<file path="src/rtl/ysyx_23060184_ifu_pkg.sv">
// Shared constants for the IFU: field widths, reset PC default, FSM encodings, response codes.
package ysyx_23060184_ifu_pkg;

  localparam int unsigned OPCODE_LENGTH  = 7;
  localparam int unsigned FUNCT3_LENGTH  = 3;
  localparam int unsigned FUNCT7_LENGTH  = 7;
  localparam int unsigned FUNCT12_LENGTH = 12;

  localparam logic [31:0] RESET_PC_DEFAULT = 32'h8000_0000;

  // IFU state encodings
  localparam logic [1:0] S_FETCH = 2'd0;
  localparam logic [1:0] S_WAIT  = 2'd1;
  localparam logic [1:0] S_VALID = 2'd2;
  localparam logic [1:0] S_EXEC  = 2'd3;

  localparam logic [1:0] RESP_OKAY = 2'b00;

endpackage

</file>
<file path="src/rtl/ysyx_23060184_pc_reg.sv">
// Write-enabled register that resets to a fixed PC; usable for any PC-carrying stage register.
module ysyx_23060184_pc_reg #(
  parameter int unsigned       WIDTH     = 32,
  parameter logic [WIDTH-1:0]  RESET_VAL = '0
) (
  input  logic             clk,
  input  logic             rstn,
  input  logic             we,
  input  logic [WIDTH-1:0] d,
  output logic [WIDTH-1:0] q
);

  logic [WIDTH-1:0] val_d, val_q;

  // Load new value only when enabled
  always_comb begin
    val_d = we ? d : val_q;
  end

  // State register with async reset to RESET_VAL
  always_ff @(posedge clk or negedge rstn) begin
    if (!rstn) begin
      val_q <= RESET_VAL;
    end else begin
      val_q <= val_d;
    end
  end

  assign q = val_q;

endmodule

</file>
<file path="src/rtl/ysyx_23060184_ifu.sv">
// Instruction fetch unit: one fetch round per instruction over a valid/ready memory channel,
// presents the captured word to decode, then waits for the next PC from execute/commit.
module ysyx_23060184_ifu
  import ysyx_23060184_ifu_pkg::*;
#(
  parameter logic [31:0] RESET_PC = RESET_PC_DEFAULT,
  parameter int unsigned XLEN     = 32
) (
  input  logic                      clk,
  input  logic                      rstn,
  output logic [XLEN-1:0]           araddr,
  output logic                      arvalid,
  input  logic                      arready,
  input  logic [XLEN-1:0]           rdata,
  input  logic [1:0]                rresp,
  input  logic                      rvalid,
  output logic                      rready,
  output logic [XLEN-1:0]           inst,
  output logic [XLEN-1:0]           pc,
  output logic [OPCODE_LENGTH-1:0]  opcode,
  output logic [FUNCT3_LENGTH-1:0]  funct3,
  output logic [FUNCT7_LENGTH-1:0]  funct7,
  output logic [FUNCT12_LENGTH-1:0] funct12,
  output logic                      inst_valid,
  input  logic                      inst_ready,
  input  logic [XLEN-1:0]           npc,
  input  logic                      npc_valid,
  output logic                      fetch_err
);

  logic [1:0]      state_d, state_q;
  logic [XLEN-1:0] inst_d, inst_q;
  logic            fetch_err_d, fetch_err_q;
  logic            pc_we;

  // PC only changes when execute hands over the next PC in S_EXEC
  assign pc_we = (state_q == S_EXEC) && npc_valid;

  ysyx_23060184_pc_reg #(
    .WIDTH    (XLEN),
    .RESET_VAL(XLEN'(RESET_PC))
  ) u_pc_reg (
    .clk (clk),
    .rstn(rstn),
    .we  (pc_we),
    .d   (npc),
    .q   (pc)
  );

  // Next-state logic and instruction capture; inputs outside their state are ignored
  always_comb begin
    state_d     = state_q;
    inst_d      = inst_q;
    fetch_err_d = fetch_err_q;
    case (state_q)
      S_FETCH: if (arready) state_d = S_WAIT;
      S_WAIT: begin
        if (rvalid) begin
          inst_d      = rdata;
          fetch_err_d = (rresp != RESP_OKAY);
          state_d     = S_VALID;
        end
      end
      S_VALID: if (inst_ready) state_d = S_EXEC;
      S_EXEC:  if (npc_valid)  state_d = S_FETCH;
      default: state_d = S_FETCH;
    endcase
  end

  // FSM and captured-instruction registers
  always_ff @(posedge clk or negedge rstn) begin
    if (!rstn) begin
      state_q     <= S_FETCH;
      inst_q      <= '0;
      fetch_err_q <= 1'b0;
    end else begin
      state_q     <= state_d;
      inst_q      <= inst_d;
      fetch_err_q <= fetch_err_d;
    end
  end

  // All outputs come from registered state only
  assign arvalid    = (state_q == S_FETCH);
  assign rready     = (state_q == S_WAIT);
  assign inst_valid = (state_q == S_VALID);
  assign araddr     = {pc[XLEN-1:2], 2'b00};
  assign inst       = inst_q;
  assign fetch_err  = fetch_err_q;
  assign opcode     = inst_q[6:0];
  assign funct3     = inst_q[14:12];
  assign funct7     = inst_q[31:25];
  assign funct12    = inst_q[31:20];

endmodule
</file>
<file path="config.mk">
export PLATFORM = ihp-sg13g2
export DESIGN_NAME = ysyx_23060184_ifu
export DESIGN_NICKNAME = d
export VERILOG_FILES = /design/src/rtl/ysyx_23060184_ifu_pkg.sv /design/src/rtl/ysyx_23060184_pc_reg.sv /design/src/rtl/ysyx_23060184_ifu.sv
export SDC_FILE = /design/constraint.sdc
export NUM_CORES = 1
export LEC_CHECK = 0
export BUFFER_PORTS_ARGS = -buffer_cell sg13g2_buf_4
export CAP_MARGIN = 5
export CORE_MARGIN = 18
export CORE_UTILIZATION = 44
export DETAILED_ROUTE_END_ITERATION = 16
export HOLD_SLACK_MARGIN = 0.05
export PLACE_DENSITY = 0.81
export SLEW_MARGIN = 20
export SYNTH_ARGS = -nofsm -noshare
export SYNTH_HDL_FRONTEND = slang
export SYNTH_SLANG_ARGS = --single-unit
</file>
<file path="constraint.sdc">
create_clock -name clk -period 0.95 [get_ports clk]
set_input_delay 0.095 -clock clk [delete_from_list [all_inputs] [get_ports clk]]
set_output_delay 0.095 -clock clk [all_outputs]
set_load 0.01 [all_outputs]
</file>
==> summary.md, run 1 <==
## STA
• **number of max-slew violations in the final report** 0
• **number of max-fanout violations in the final report** 1
• **Least-Margin Pin Slew** 0.190 ns
• **highest attainable clock frequency** 1.09 GHz
• **setup skew after layout** 0.00200 ns
• **count of final hold-check violations** 0
• **time the worst path needs with I/O delays and setup** 0.914 ns
• **setup repair after global routing missed its margin** true
• **Relative slew margins** 0.924
• **period utilisation layout** 0.962
• **endpoints failing setup** 0

## Global route
• **GRT Util Overall** 0.101
• **antenna violations before repair** 0
• **total global routing overflow** 0
• **first-pass GRT wire length** 23000 um
• **maximum number of pins on one net before global-route repair** 17
• **via count of the first global-routing pass** 2693

## CTS
• **number of clock sinks** 67
• **latest clock arrival within the worst-skew pair** 0.33 ns
• **root buffer selected by CTS** sg13g2_buf_4
• **H-tree level count** 4
• **maximum buffer depth of the clock tree** 2
• **Clk pin slew, worst setup/hold paths** 0.03 ns
• **cts bufs inserted** 17
• **CTS tree** done

## Final layout
• **fraction of final layout cells sized beyond drive strength 1** 0.502
• **area growth from synthesis to final layout** 79.3%
• **count of non-filler cells in the finished layout** 478
• **Final Net Count** 539
• **count of inserted antenna diode cells** 0

## Place
• **Port Buffers** 198
• **number of placed instances, taps included** 374
• **GP Congestion** 0.577
• **final HPWL from detailed placement** 11100 um

## Synthesis
• **post-synthesis average cell area** 24.5 um^2
• **number of distinct standard cells referenced by the synthesized netlist** 17
• **netlist area before placement** 5300 um^2
• **register area share after synthesis** 0.619
• **post-synthesis mux area share** 0.231
• **cells taking the most area after synthesis** sg13g2_dfrbpq_1, sg13g2_mux2_1, sg13g2_buf_1
• **number of synthesized register bits** 67
• **Yosys top cell area share** 0.619
• **area fraction in and, or, nand and nor cells after synthesis** 0.0120
• **cell with the most instances after synthesis** sg13g2_dfrbpq_1
• **leading cell types by count after synthesis** sg13g2_dfrbpq_1, sg13g2_buf_1, sg13g2_mux2_1, sg13g2_inv_1
• **XOR/XNOR Fraction of Synth Area** 0
• **Most used DFF post-synth** sg13g2_dfrbpq_1
• **combinational family with the most area after synthesis** multiplexers
• **compound-cell area share of the yosys netlist** 0.00171
• **Yosys top cell by area** sg13g2_dfrbpq_1
• **Yosys warnings** 1
• **post-synthesis instance total** 216

## Worst setup path
• **critical path fanouts, max** 4
• **launching element type of the critical path** register
• **Worst Setup SP** state_q[0]$_DFFE_PN0P_
• **Critical Path Sink Type** primary output
• **reg-to-reg critical path endpoint** inst[2]$_DFFE_PN0P_
• **worst path cell trace** buf_8 > nor2b_2 > buf_4
• **worst flop-to-flop path startpoint** state_q[0]$_DFFE_PN0P_
• **slowest CP cell** sg13g2_dfrbpq_2
• **kind of critical path** register to primary output
• **CP arrival** 0.82 ns
• **register-to-register path setup slack** 0.06 ns
• **path depth of the worst reg2reg path** 5
• **termination of the worst setup path** rready
• **CP required** 0.85 ns
• **biggest cell delay along the critical path** 0.21 ns

## Drt
• **initial drt markers** 125
• **final routed DRC violation total** 0
• **number of nets still failing antenna checks after routing** 0
• **routed vias** 2351
• **Metal4 wire len** 217 um
• **routed length on Metal2** 9020 um
• **iteration count of the initial detailed-routing pass** 4
• **average via count per standard cell** 4.92
• **total routed wirelength** 15400 um
• **Metal3 WL post-DR** 6130 um
• **WL/cell** 32.2 um

## Die
• **number of core rows** 28
• **horizontal extent of the die** 146 um
• **boundary pin count** 201
• **effective utilization at floorplan** 0.458
• **tap cell count** 0
• **Core ar.** 11600 um^2
• **DIE HEIGHT** 146 um
• **area of the die** 21200 um^2

## Pwr
• **standby leakage power** 0.259 uW
• **total power** 14700 uW
• **switching component of the power** 3660 uW
• **power share of the combinational group** 0.406
• **Peak supply drop** 17700 uV
• **power density over the cells** 1540 nW/um^2
• **power share of the sequential group** 0.450
• **switching share of power** 0.250
• **cell internal pwr** 11000 uW
• **clock share of power** 0.144

## Outcome
• **run status** finished with violations
• **violated checks** max-fanout violations

## Worst hold path
• **number of cells on the worst hold path** 3
• **Tightest Hold Check Type** input port to register

## Job
• **number of violations of the max-capacitance limit** 0

==> stage by stage <==
stage	util	hold WS [ns]	instance area, um^2	setup slack (ns)	TNS (ns)
finish	0.821	0.0858	9510	0.0362	0
global route	0.821	0.0680	9510	-0.0232	-0.0245
CTS	0.818	0.0578	9470	0.000298	0
detailed placement	0.677	0.290	7850	0.0237	0
global placement	0.677	0.289	7850	0.0645	0
floorplan	-	0.192	5310	0.143	0
==> layer usage <==
| metal | up-vias | track usage | part of all wire |
|---|---|---|---|
| Metal1 | 1233 | - | - |
| Metal2 | 1091 | 0.281 | 0.59 |
| Metal3 | 27 | 0.140 | 0.40 |
| Metal4 | 0 | 0 | 0.014 |
| Metal5 | - | 0 | 0 |
==> placed cells by master, fill, tap and decap left out, types with 2 or more instances in the layout <==
cell type and n:
sg13g2_dfrbpq_2 2, sg13g2_buf_16 2, sg13g2_tielo 2, sg13g2_dfrbpq_1 65, sg13g2_buf_4 205, sg13g2_inv_1 18
sg13g2_dlygate4sd3_1 70, sg13g2_nor2_1 2, sg13g2_buf_8 18, sg13g2_buf_2 8, sg13g2_buf_1 14, sg13g2_mux2_2 4
sg13g2_mux2_1 61
==> critical path: cells and delay by family (launching register included) <==
kind                   cells  cell delay (ns)
buffers and inverters      2             0.18
and+or+nand+nor            1             0.10
DFF                        1             0.21
==> registers in the layout, indices dropped and copies added (netlist names) <==
register,cells
inst,32
u_pc_reg.q,32
fetch_err,1
state_q,2
==> final cells by class <==
type / instances / area [um^2]
inverters: 5 / 27.2
clock inverters: 13 / 70.8
tie cells: 2 / 14.5
repair buffers: 300 / 4420
multi-input cells: 74 / 1300
fillers: 364 / 2080
flip-flops and latches: 67 / 3290
clock buffers: 17 / 392
==> cells by family after synthesis <==
group | after synthesis
flops | 67
other cells | 1
compound gates | 1
mux | 66
buf+inv | 74
simple gates | 7
==> worst min path at each step <==
stage / start / endpoint / slack, ns
final: rvalid / state_q[0]$_DFFE_PN0P_ / 0.09
after detailed placement: npc[3] / u_pc_reg.q[3]$_DFFE_PN0P_ / 0.29
after floorplan: rstn / fetch_err$_DFFE_PN0P_ / 0.19
after global placement: rdata[22] / inst[22]$_DFFE_PN0P_ / 0.29
after CTS: rvalid / state_q[1]$_DFFE_PN0P_ / 0.06
after global routing: rvalid / state_q[0]$_DFFE_PN0P_ / 0.07
==> timing repair <==
action                                  4_1_cts  5_1_grt
hold endpoints to repair                     69        0
resized for setup                             4        3
hold buffers                                 70        0
setup buffers                                 0        4
endpoints found under the setup margin        1       15
==> power by group through the flow <==
| stage | logic (uW) | clock network, uW | registers (uW) |
|---|---|---|---|
| floorplan | 2290 | 0 | 6570 |
| global placement | 5530 | 0 | 6550 |
| detailed placement | 5670 | 0 | 6600 |
| CTS | 5920 | 2140 | 6590 |
| global route | 6300 | 2280 | 6770 |
| finish | 5970 | 2110 | 6600 |
(Power assumes the default switching activity.)
==> run 2: changes to the inputs <==
Settings changed: CORE_UTILIZATION 44 to 40, PLACE_DENSITY 0.81 to 0.78.
Clock period 0.95 ns to 0.81 ns, I/O delays scaled along.
==> summary.md, run 2 (synthesis gave the netlist of run 1 again) <==
## Outcome
• **run status** finished with violations
• **violated checks** max-fanout violations, negative setup slack

## Final layout
• **number of inserted filler cells in the final layout** 487
• **most frequent cells in the layout** sg13g2_buf_4, sg13g2_dlygate4sd3_1, sg13g2_mux2_1, sg13g2_dfrbpq_1, sg13g2_buf_8
• **Final Net Count** 544
• **most frequent standard cell in the layout excluding fill and tap cells** sg13g2_buf_4
• **area growth from synthesis to final layout** 85.8%
• **fraction of final layout cells sized beyond drive strength 1** 0.538
• **count of inserted antenna diode cells** 0

## Worst setup path
• **buffering stage count on the worst path with inverters included** 2
• **worst path cell trace** buf_8 > nor2b_2 > buf_8
• **critical path fanouts, max** 4
• **launching element type of the critical path** register
• **worst flop-to-flop path startpoint** state_q[0]$_DFFE_PN0P_
• **Critical Path Sink Type** primary output
• **slowest CP cell** sg13g2_dfrbpq_2
• **CP arrival** 0.80 ns
• **CP required** 0.73 ns
• **kind of critical path** register to primary output
• **critical path's top delay family** flip-flops
• **biggest cell delay along the critical path** 0.21 ns
• **reg-to-reg critical path endpoint** u_pc_reg.q[13]$_DFFE_PN0P_
• **register-to-register path setup slack** -0.06 ns
• **path depth of the worst reg2reg path** 5
• **cell occurring most often along the worst timing path** sg13g2_buf_8

## Place
• **GP Congestion** 0.589
• **minimum setup slack after placement** -0.0310 ns
• **final HPWL from detailed placement** 11100 um
• **Port Buffers** 198

## Drt
• **total routed wirelength** 15400 um
• **routed length on Metal2** 9230 um
• **average via count per standard cell** 4.85
• **WL/cell** 31.9 um
• **initial drt markers** 99
• **iteration count of the initial detailed-routing pass** 4
• **routed vias** 2344
• **final routed DRC violation total** 0
• **number of nets still failing antenna checks after routing** 0
• **Metal4 wire len** 113 um
• **Metal3 WL post-DR** 6060 um

## STA
• **period utilisation layout** 1.09
• **endpoints failing setup** 66
• **number of max-fanout violations in the final report** 1
• **number of max-slew violations in the final report** 0
• **Sum Neg Setup Slack** -1.61 ns
• **Relative slew margins** 0.924
• **setup skew after layout** 0.00324 ns
• **time the worst path needs with I/O delays and setup** 0.881 ns
• **setup repair after global routing missed its margin** true
• **Final Worst Setup Slack** -0.0705 ns
• **count of final hold-check violations** 0
• **Least-Margin Pin Slew** 0.192 ns
• **highest attainable clock frequency** 1.14 GHz

## Die
• **Core ar.** 13000 um^2
• **DIE HEIGHT** 151 um
• **effective utilization at floorplan** 0.408
• **area of the die** 22800 um^2
• **horizontal extent of the die** 151 um
• **tap cell count** 0
• **number of core rows** 30
• **boundary pin count** 201

## Worst hold path
• **number of cells on the worst hold path** 3
• **Worst Hold Path EP** u_pc_reg.q[29]$_DFFE_PN0P_
• **startpoint of the lowest-slack hold path** npc[29]
• **Tightest Hold Check Type** input port to register

## CTS
• **root buffer selected by CTS** sg13g2_buf_4
• **latest clock arrival within the worst-skew pair** 0.33 ns
• **number of clock sinks** 67
• **CTS tree** done
• **maximum buffer depth of the clock tree** 2
• **H-tree level count** 4
• **cts bufs inserted** 17
• **Clk pin slew, worst setup/hold paths** 0.03 ns

## Global route
• **antenna violations before repair** 0
• **total global routing overflow** 0
• **first-pass GRT wire length** 21800 um
• **maximum number of pins on one net before global-route repair** 17
• **GRT Util Overall** 0.0910
• **via count of the first global-routing pass** 2647

## Pwr
• **Peak supply drop** 18300 uV
• **power density over the cells** 1790 nW/um^2
• **standby leakage power** 0.328 uW

## Job
• **number of violations of the max-capacitance limit** 0

-- run 2: cell types whose count changed in the layout (fill, tap and decap cells not counted), sizes merged --
cell         previous run  this run
buf                   247       251
dlygate4sd3            70        71
-- run 2: area by class of cell --
type | count | area (um^2) | area share
timing repair buffer | 305 | 4720 | 0.480
sequential | 67 | 3310 | 0.336
multi-input combinational | 74 | 1310 | 0.133
clock buffer | 17 | 392 | 0.0398
clock inverter | 13 | 70.8 | 0.00718
inverter | 5 | 34.5 | 0.00350
tie | 2 | 14.5 | 0.00147
-- run 2: timing repair --
item | in CTS | in global routing
endpoints found under the setup margin | 48 | 70
gates resized for setup | 16 | 32
pin swaps | 1 | 0
hold buffers | 71 | 0
setup buffers | 1 | 5
hold endpoints to repair | 74 | 0
cloned | 0 | 0
-- run 2: stage by stage --
step                hold WS (ns)   util  power [uW]  cell area, um^2  cells
detailed placement         0.276  0.603       14300             7850    376
CTS                        0.306  0.735       17200             9560    478
floorplan                  0.178      -       10400             5310    217
global route               0.295  0.757       18500             9850    483
finish                     0.316  0.757       17700             9850    483
global placement           0.276  0.603       14100             7850    376
-- run 2: worst max path at each step --
stage                           startpoint              endpoint  slack (ns)  cells past startpoint
finish              state_q[0]$_DFFE_PN0P_                rready       -0.07                      3
detailed placement  state_q[1]$_DFFE_PN0P_  inst[19]$_DFFE_PN0P_       -0.03                      4
global route        state_q[0]$_DFFE_PN0P_                rready       -0.13                      3
global placement    state_q[1]$_DFFE_PN0P_  inst[19]$_DFFE_PN0P_       -0.02                      4
floorplan           state_q[0]$_DFFE_PN0P_  inst[25]$_DFFE_PN0P_       0.003                      4
CTS                 state_q[0]$_DFFE_PN0P_                rready       -0.08                      3
-- run 2: worst reg2reg max path, stage by stage (launching register included) --
cell             delay, ns
sg13g2_dfrbpq_2       0.21
sg13g2_buf_1          0.08
sg13g2_nand3_1        0.11
sg13g2_buf_8          0.13
sg13g2_buf_8          0.09
sg13g2_mux2_1         0.14
-- run 2: power by group --
part	switching, uW	internal, uW
logic	2430	4940
registers	974	6830
clock network	966	1540
total	4370	13300
-- run 2: metal layers --
| layer | track usage | vias to the layer above | part of all wire |
|---|---|---|---|
| Metal2 | 0.248 | 1079 | 0.60 |
| Metal5 | 0 | - | 0 |
| Metal3 | 0.128 | 17 | 0.39 |
| Metal4 | 0.00204 | 0 | 0.0073 |
| Metal1 | - | 1248 | - |
==> run 3: changes to the inputs <==
Settings changed: CORE_UTILIZATION 40 to 41, CTS_BUF_LIST set to sg13g2_buf_4, CTS_CLUSTER_SIZE set to 5, PLACE_DENSITY 0.78 to 0.79.
==> summary.md, run 3 (synthesis gave the netlist of run 1 again) <==
## Global route
• **total global routing overflow** 0
• **GRT Util Overall** 0.0910
• **first-pass GRT wire length** 21700 um
• **maximum number of pins on one net before global-route repair** 17
• **via count of the first global-routing pass** 2651
• **antenna violations before repair** 0

## Die
• **boundary pin count** 201
• **area of the die** 22400 um^2
• **effective utilization at floorplan** 0.427
• **number of core rows** 29
• **horizontal extent of the die** 150 um
• **tap cell count** 0
• **DIE HEIGHT** 150 um
• **Core ar.** 12400 um^2

## Drt
• **final routed DRC violation total** 0
• **Metal4 wire len** 63 um
• **average via count per standard cell** 4.86
• **total routed wirelength** 14900 um
• **Metal3 WL post-DR** 5930 um
• **iteration count of the initial detailed-routing pass** 4
• **routed vias** 2335
• **number of nets still failing antenna checks after routing** 0
• **routed length on Metal2** 8870 um
• **initial drt markers** 111
• **WL/cell** 31.0 um

## STA
• **number of max-fanout violations in the final report** 1
• **period utilisation layout** 1.12
• **Least-Margin Pin Slew** 0.144 ns
• **endpoints failing setup** 67
• **count of final hold-check violations** 0
• **Relative slew margins** 0.943
• **Final Worst Setup Slack** -0.0966 ns
• **setup skew after layout** 0.00398 ns
• **highest attainable clock frequency** 1.10 GHz
• **time the worst path needs with I/O delays and setup** 0.907 ns
• **Sum Neg Setup Slack** -3.16 ns
• **number of max-slew violations in the final report** 0
• **setup repair after global routing missed its margin** true

## Final layout
• **most frequent standard cell in the layout excluding fill and tap cells** sg13g2_buf_4
• **count of non-filler cells in the finished layout** 480
• **area occupied by multi-input gates** 1310 um^2
• **Final Net Count** 541
• **number of inserted filler cells in the final layout** 426
• **area taken by flip-flops and latches** 3280 um^2
• **fraction of final layout cells sized beyond drive strength 1** 0.529
• **area growth from synthesis to final layout** 82.0%
• **count of inserted antenna diode cells** 0
• **utilization after layout** 0.777
• **most frequent cells in the layout** sg13g2_buf_4, sg13g2_dfrbpq_1, sg13g2_dlygate4sd3_1, sg13g2_mux2_1

## CTS
• **root buffer selected by CTS** sg13g2_buf_4
• **cts bufs inserted** 17
• **latest clock arrival within the worst-skew pair** 0.27 ns
• **maximum buffer depth of the clock tree** 2
• **CTS tree** done
• **Clk pin slew, worst setup/hold paths** 0.04 ns
• **H-tree level count** 4
• **number of clock sinks** 67

## Outcome
• **violated checks** max-fanout violations, negative setup slack
• **run status** finished with violations

## Worst setup path
• **launching element type of the critical path** register
• **biggest cell delay along the critical path** 0.20 ns
• **critical path fanouts, max** 8
• **slowest CP cell** sg13g2_dfrbpq_1
• **worst flop-to-flop path startpoint** state_q[1]$_DFFE_PN0P_
• **Critical Path Sink Type** register
• **kind of critical path** register to register
• **CP arrival** 1.06 ns
• **CP required** 0.96 ns
• **Worst Setup SP** state_q[1]$_DFFE_PN0P_
• **worst path cell trace** buf_2 > nand3_1 > buf_8 > buf_16 > mux2_1

## Place
• **GP Congestion** 0.577
• **number of placed instances, taps included** 378
• **Port Buffers** 198
• **final HPWL from detailed placement** 11000 um
• **minimum setup slack after placement** -0.0416 ns

## Pwr
• **power share of the combinational group** 0.445
• **Peak supply drop** 17600 uV
• **power density over the cells** 1730 nW/um^2
• **standby leakage power** 0.303 uW
• **total power** 16700 uW
• **power share of the sequential group** 0.460
• **clock share of power** 0.096
• **switching share of power** 0.250
• **switching component of the power** 4180 uW
• **cell internal pwr** 12500 uW

## Worst hold path
• **Tightest Hold Check Type** input port to register
• **startpoint of the lowest-slack hold path** npc_valid

## Job
• **number of violations of the max-capacitance limit** 0

-- run 3: repair_timing --
action | in CTS | in global routing
setup endpoints to repair | 58 | 68
endpoints found under the hold margin | 67 | 0
hold buffers | 65 | 0
gates resized for setup | 26 | 10
pin swaps | 2 | 4
setup buffers | 5 | 2
-- run 3: path summary, 6_finish.rpt --
check	to	slack, ns	cells past startpoint
max	u_pc_reg.q[16]$_DFFE_PN0P_	-0.1	5
min	state_q[1]$_DFFE_PN0P_	0.07	3
max reg2reg	u_pc_reg.q[16]$_DFFE_PN0P_	-0.1	5
min reg2reg	inst[8]$_DFFE_PN0P_	0.32	1
max in group asynchronous	u_pc_reg.q[20]$_DFFE_PN0P_	0.10	4
min in group asynchronous	inst[4]$_DFFE_PN0P_	0.43	2
-- run 3: worst max-delay path: cells and delay by family (launching register included) --
kind,cells,cell delay (ns)
buffers and inverters,3,0.32
flip-flops,1,0.20
multiplexers,1,0.14
AND/OR/NAND/NOR,1,0.13
-- run 3: layout make-up --
type | count | share of cell area
inverter | 5 | 0.00301
timing repair buffer | 302 | 0.487
clock inverter | 13 | 0.00733
clock buffer | 17 | 0.0256
multi-input combinational | 74 | 0.136
sequential | 67 | 0.340
tie | 2 | 0.00150
-- run 3: routing by layer --
metal   vias to the layer above  share of wire  GRT usage
Metal1                     1238              -          -
Metal4                        0         0.0042          0
Metal2                     1083           0.60      0.248
Metal5                        -              0          0
Metal3                       14           0.40      0.130
-- run 3: power by group through the flow --
stage          clock (uW)  sequential, uW  combinational, uW
4_1_cts              1640            7690               7290
3_5_place_dp            0            7710               6670
5_1_grt              1790            7880               7840
6_report             1600            7690               7430
3_3_place_gp            0            7650               6540
2_1_floorplan           0            7710               2690
-- run 3: through the flow --
step                instance area [um^2]  hold slack (ns)
finish                              9650           0.0725
detailed placement                  7900            0.276
global route                        9650           0.0515
CTS                                 9570           0.0637
global placement                    7900            0.276
floorplan                           5310            0.178
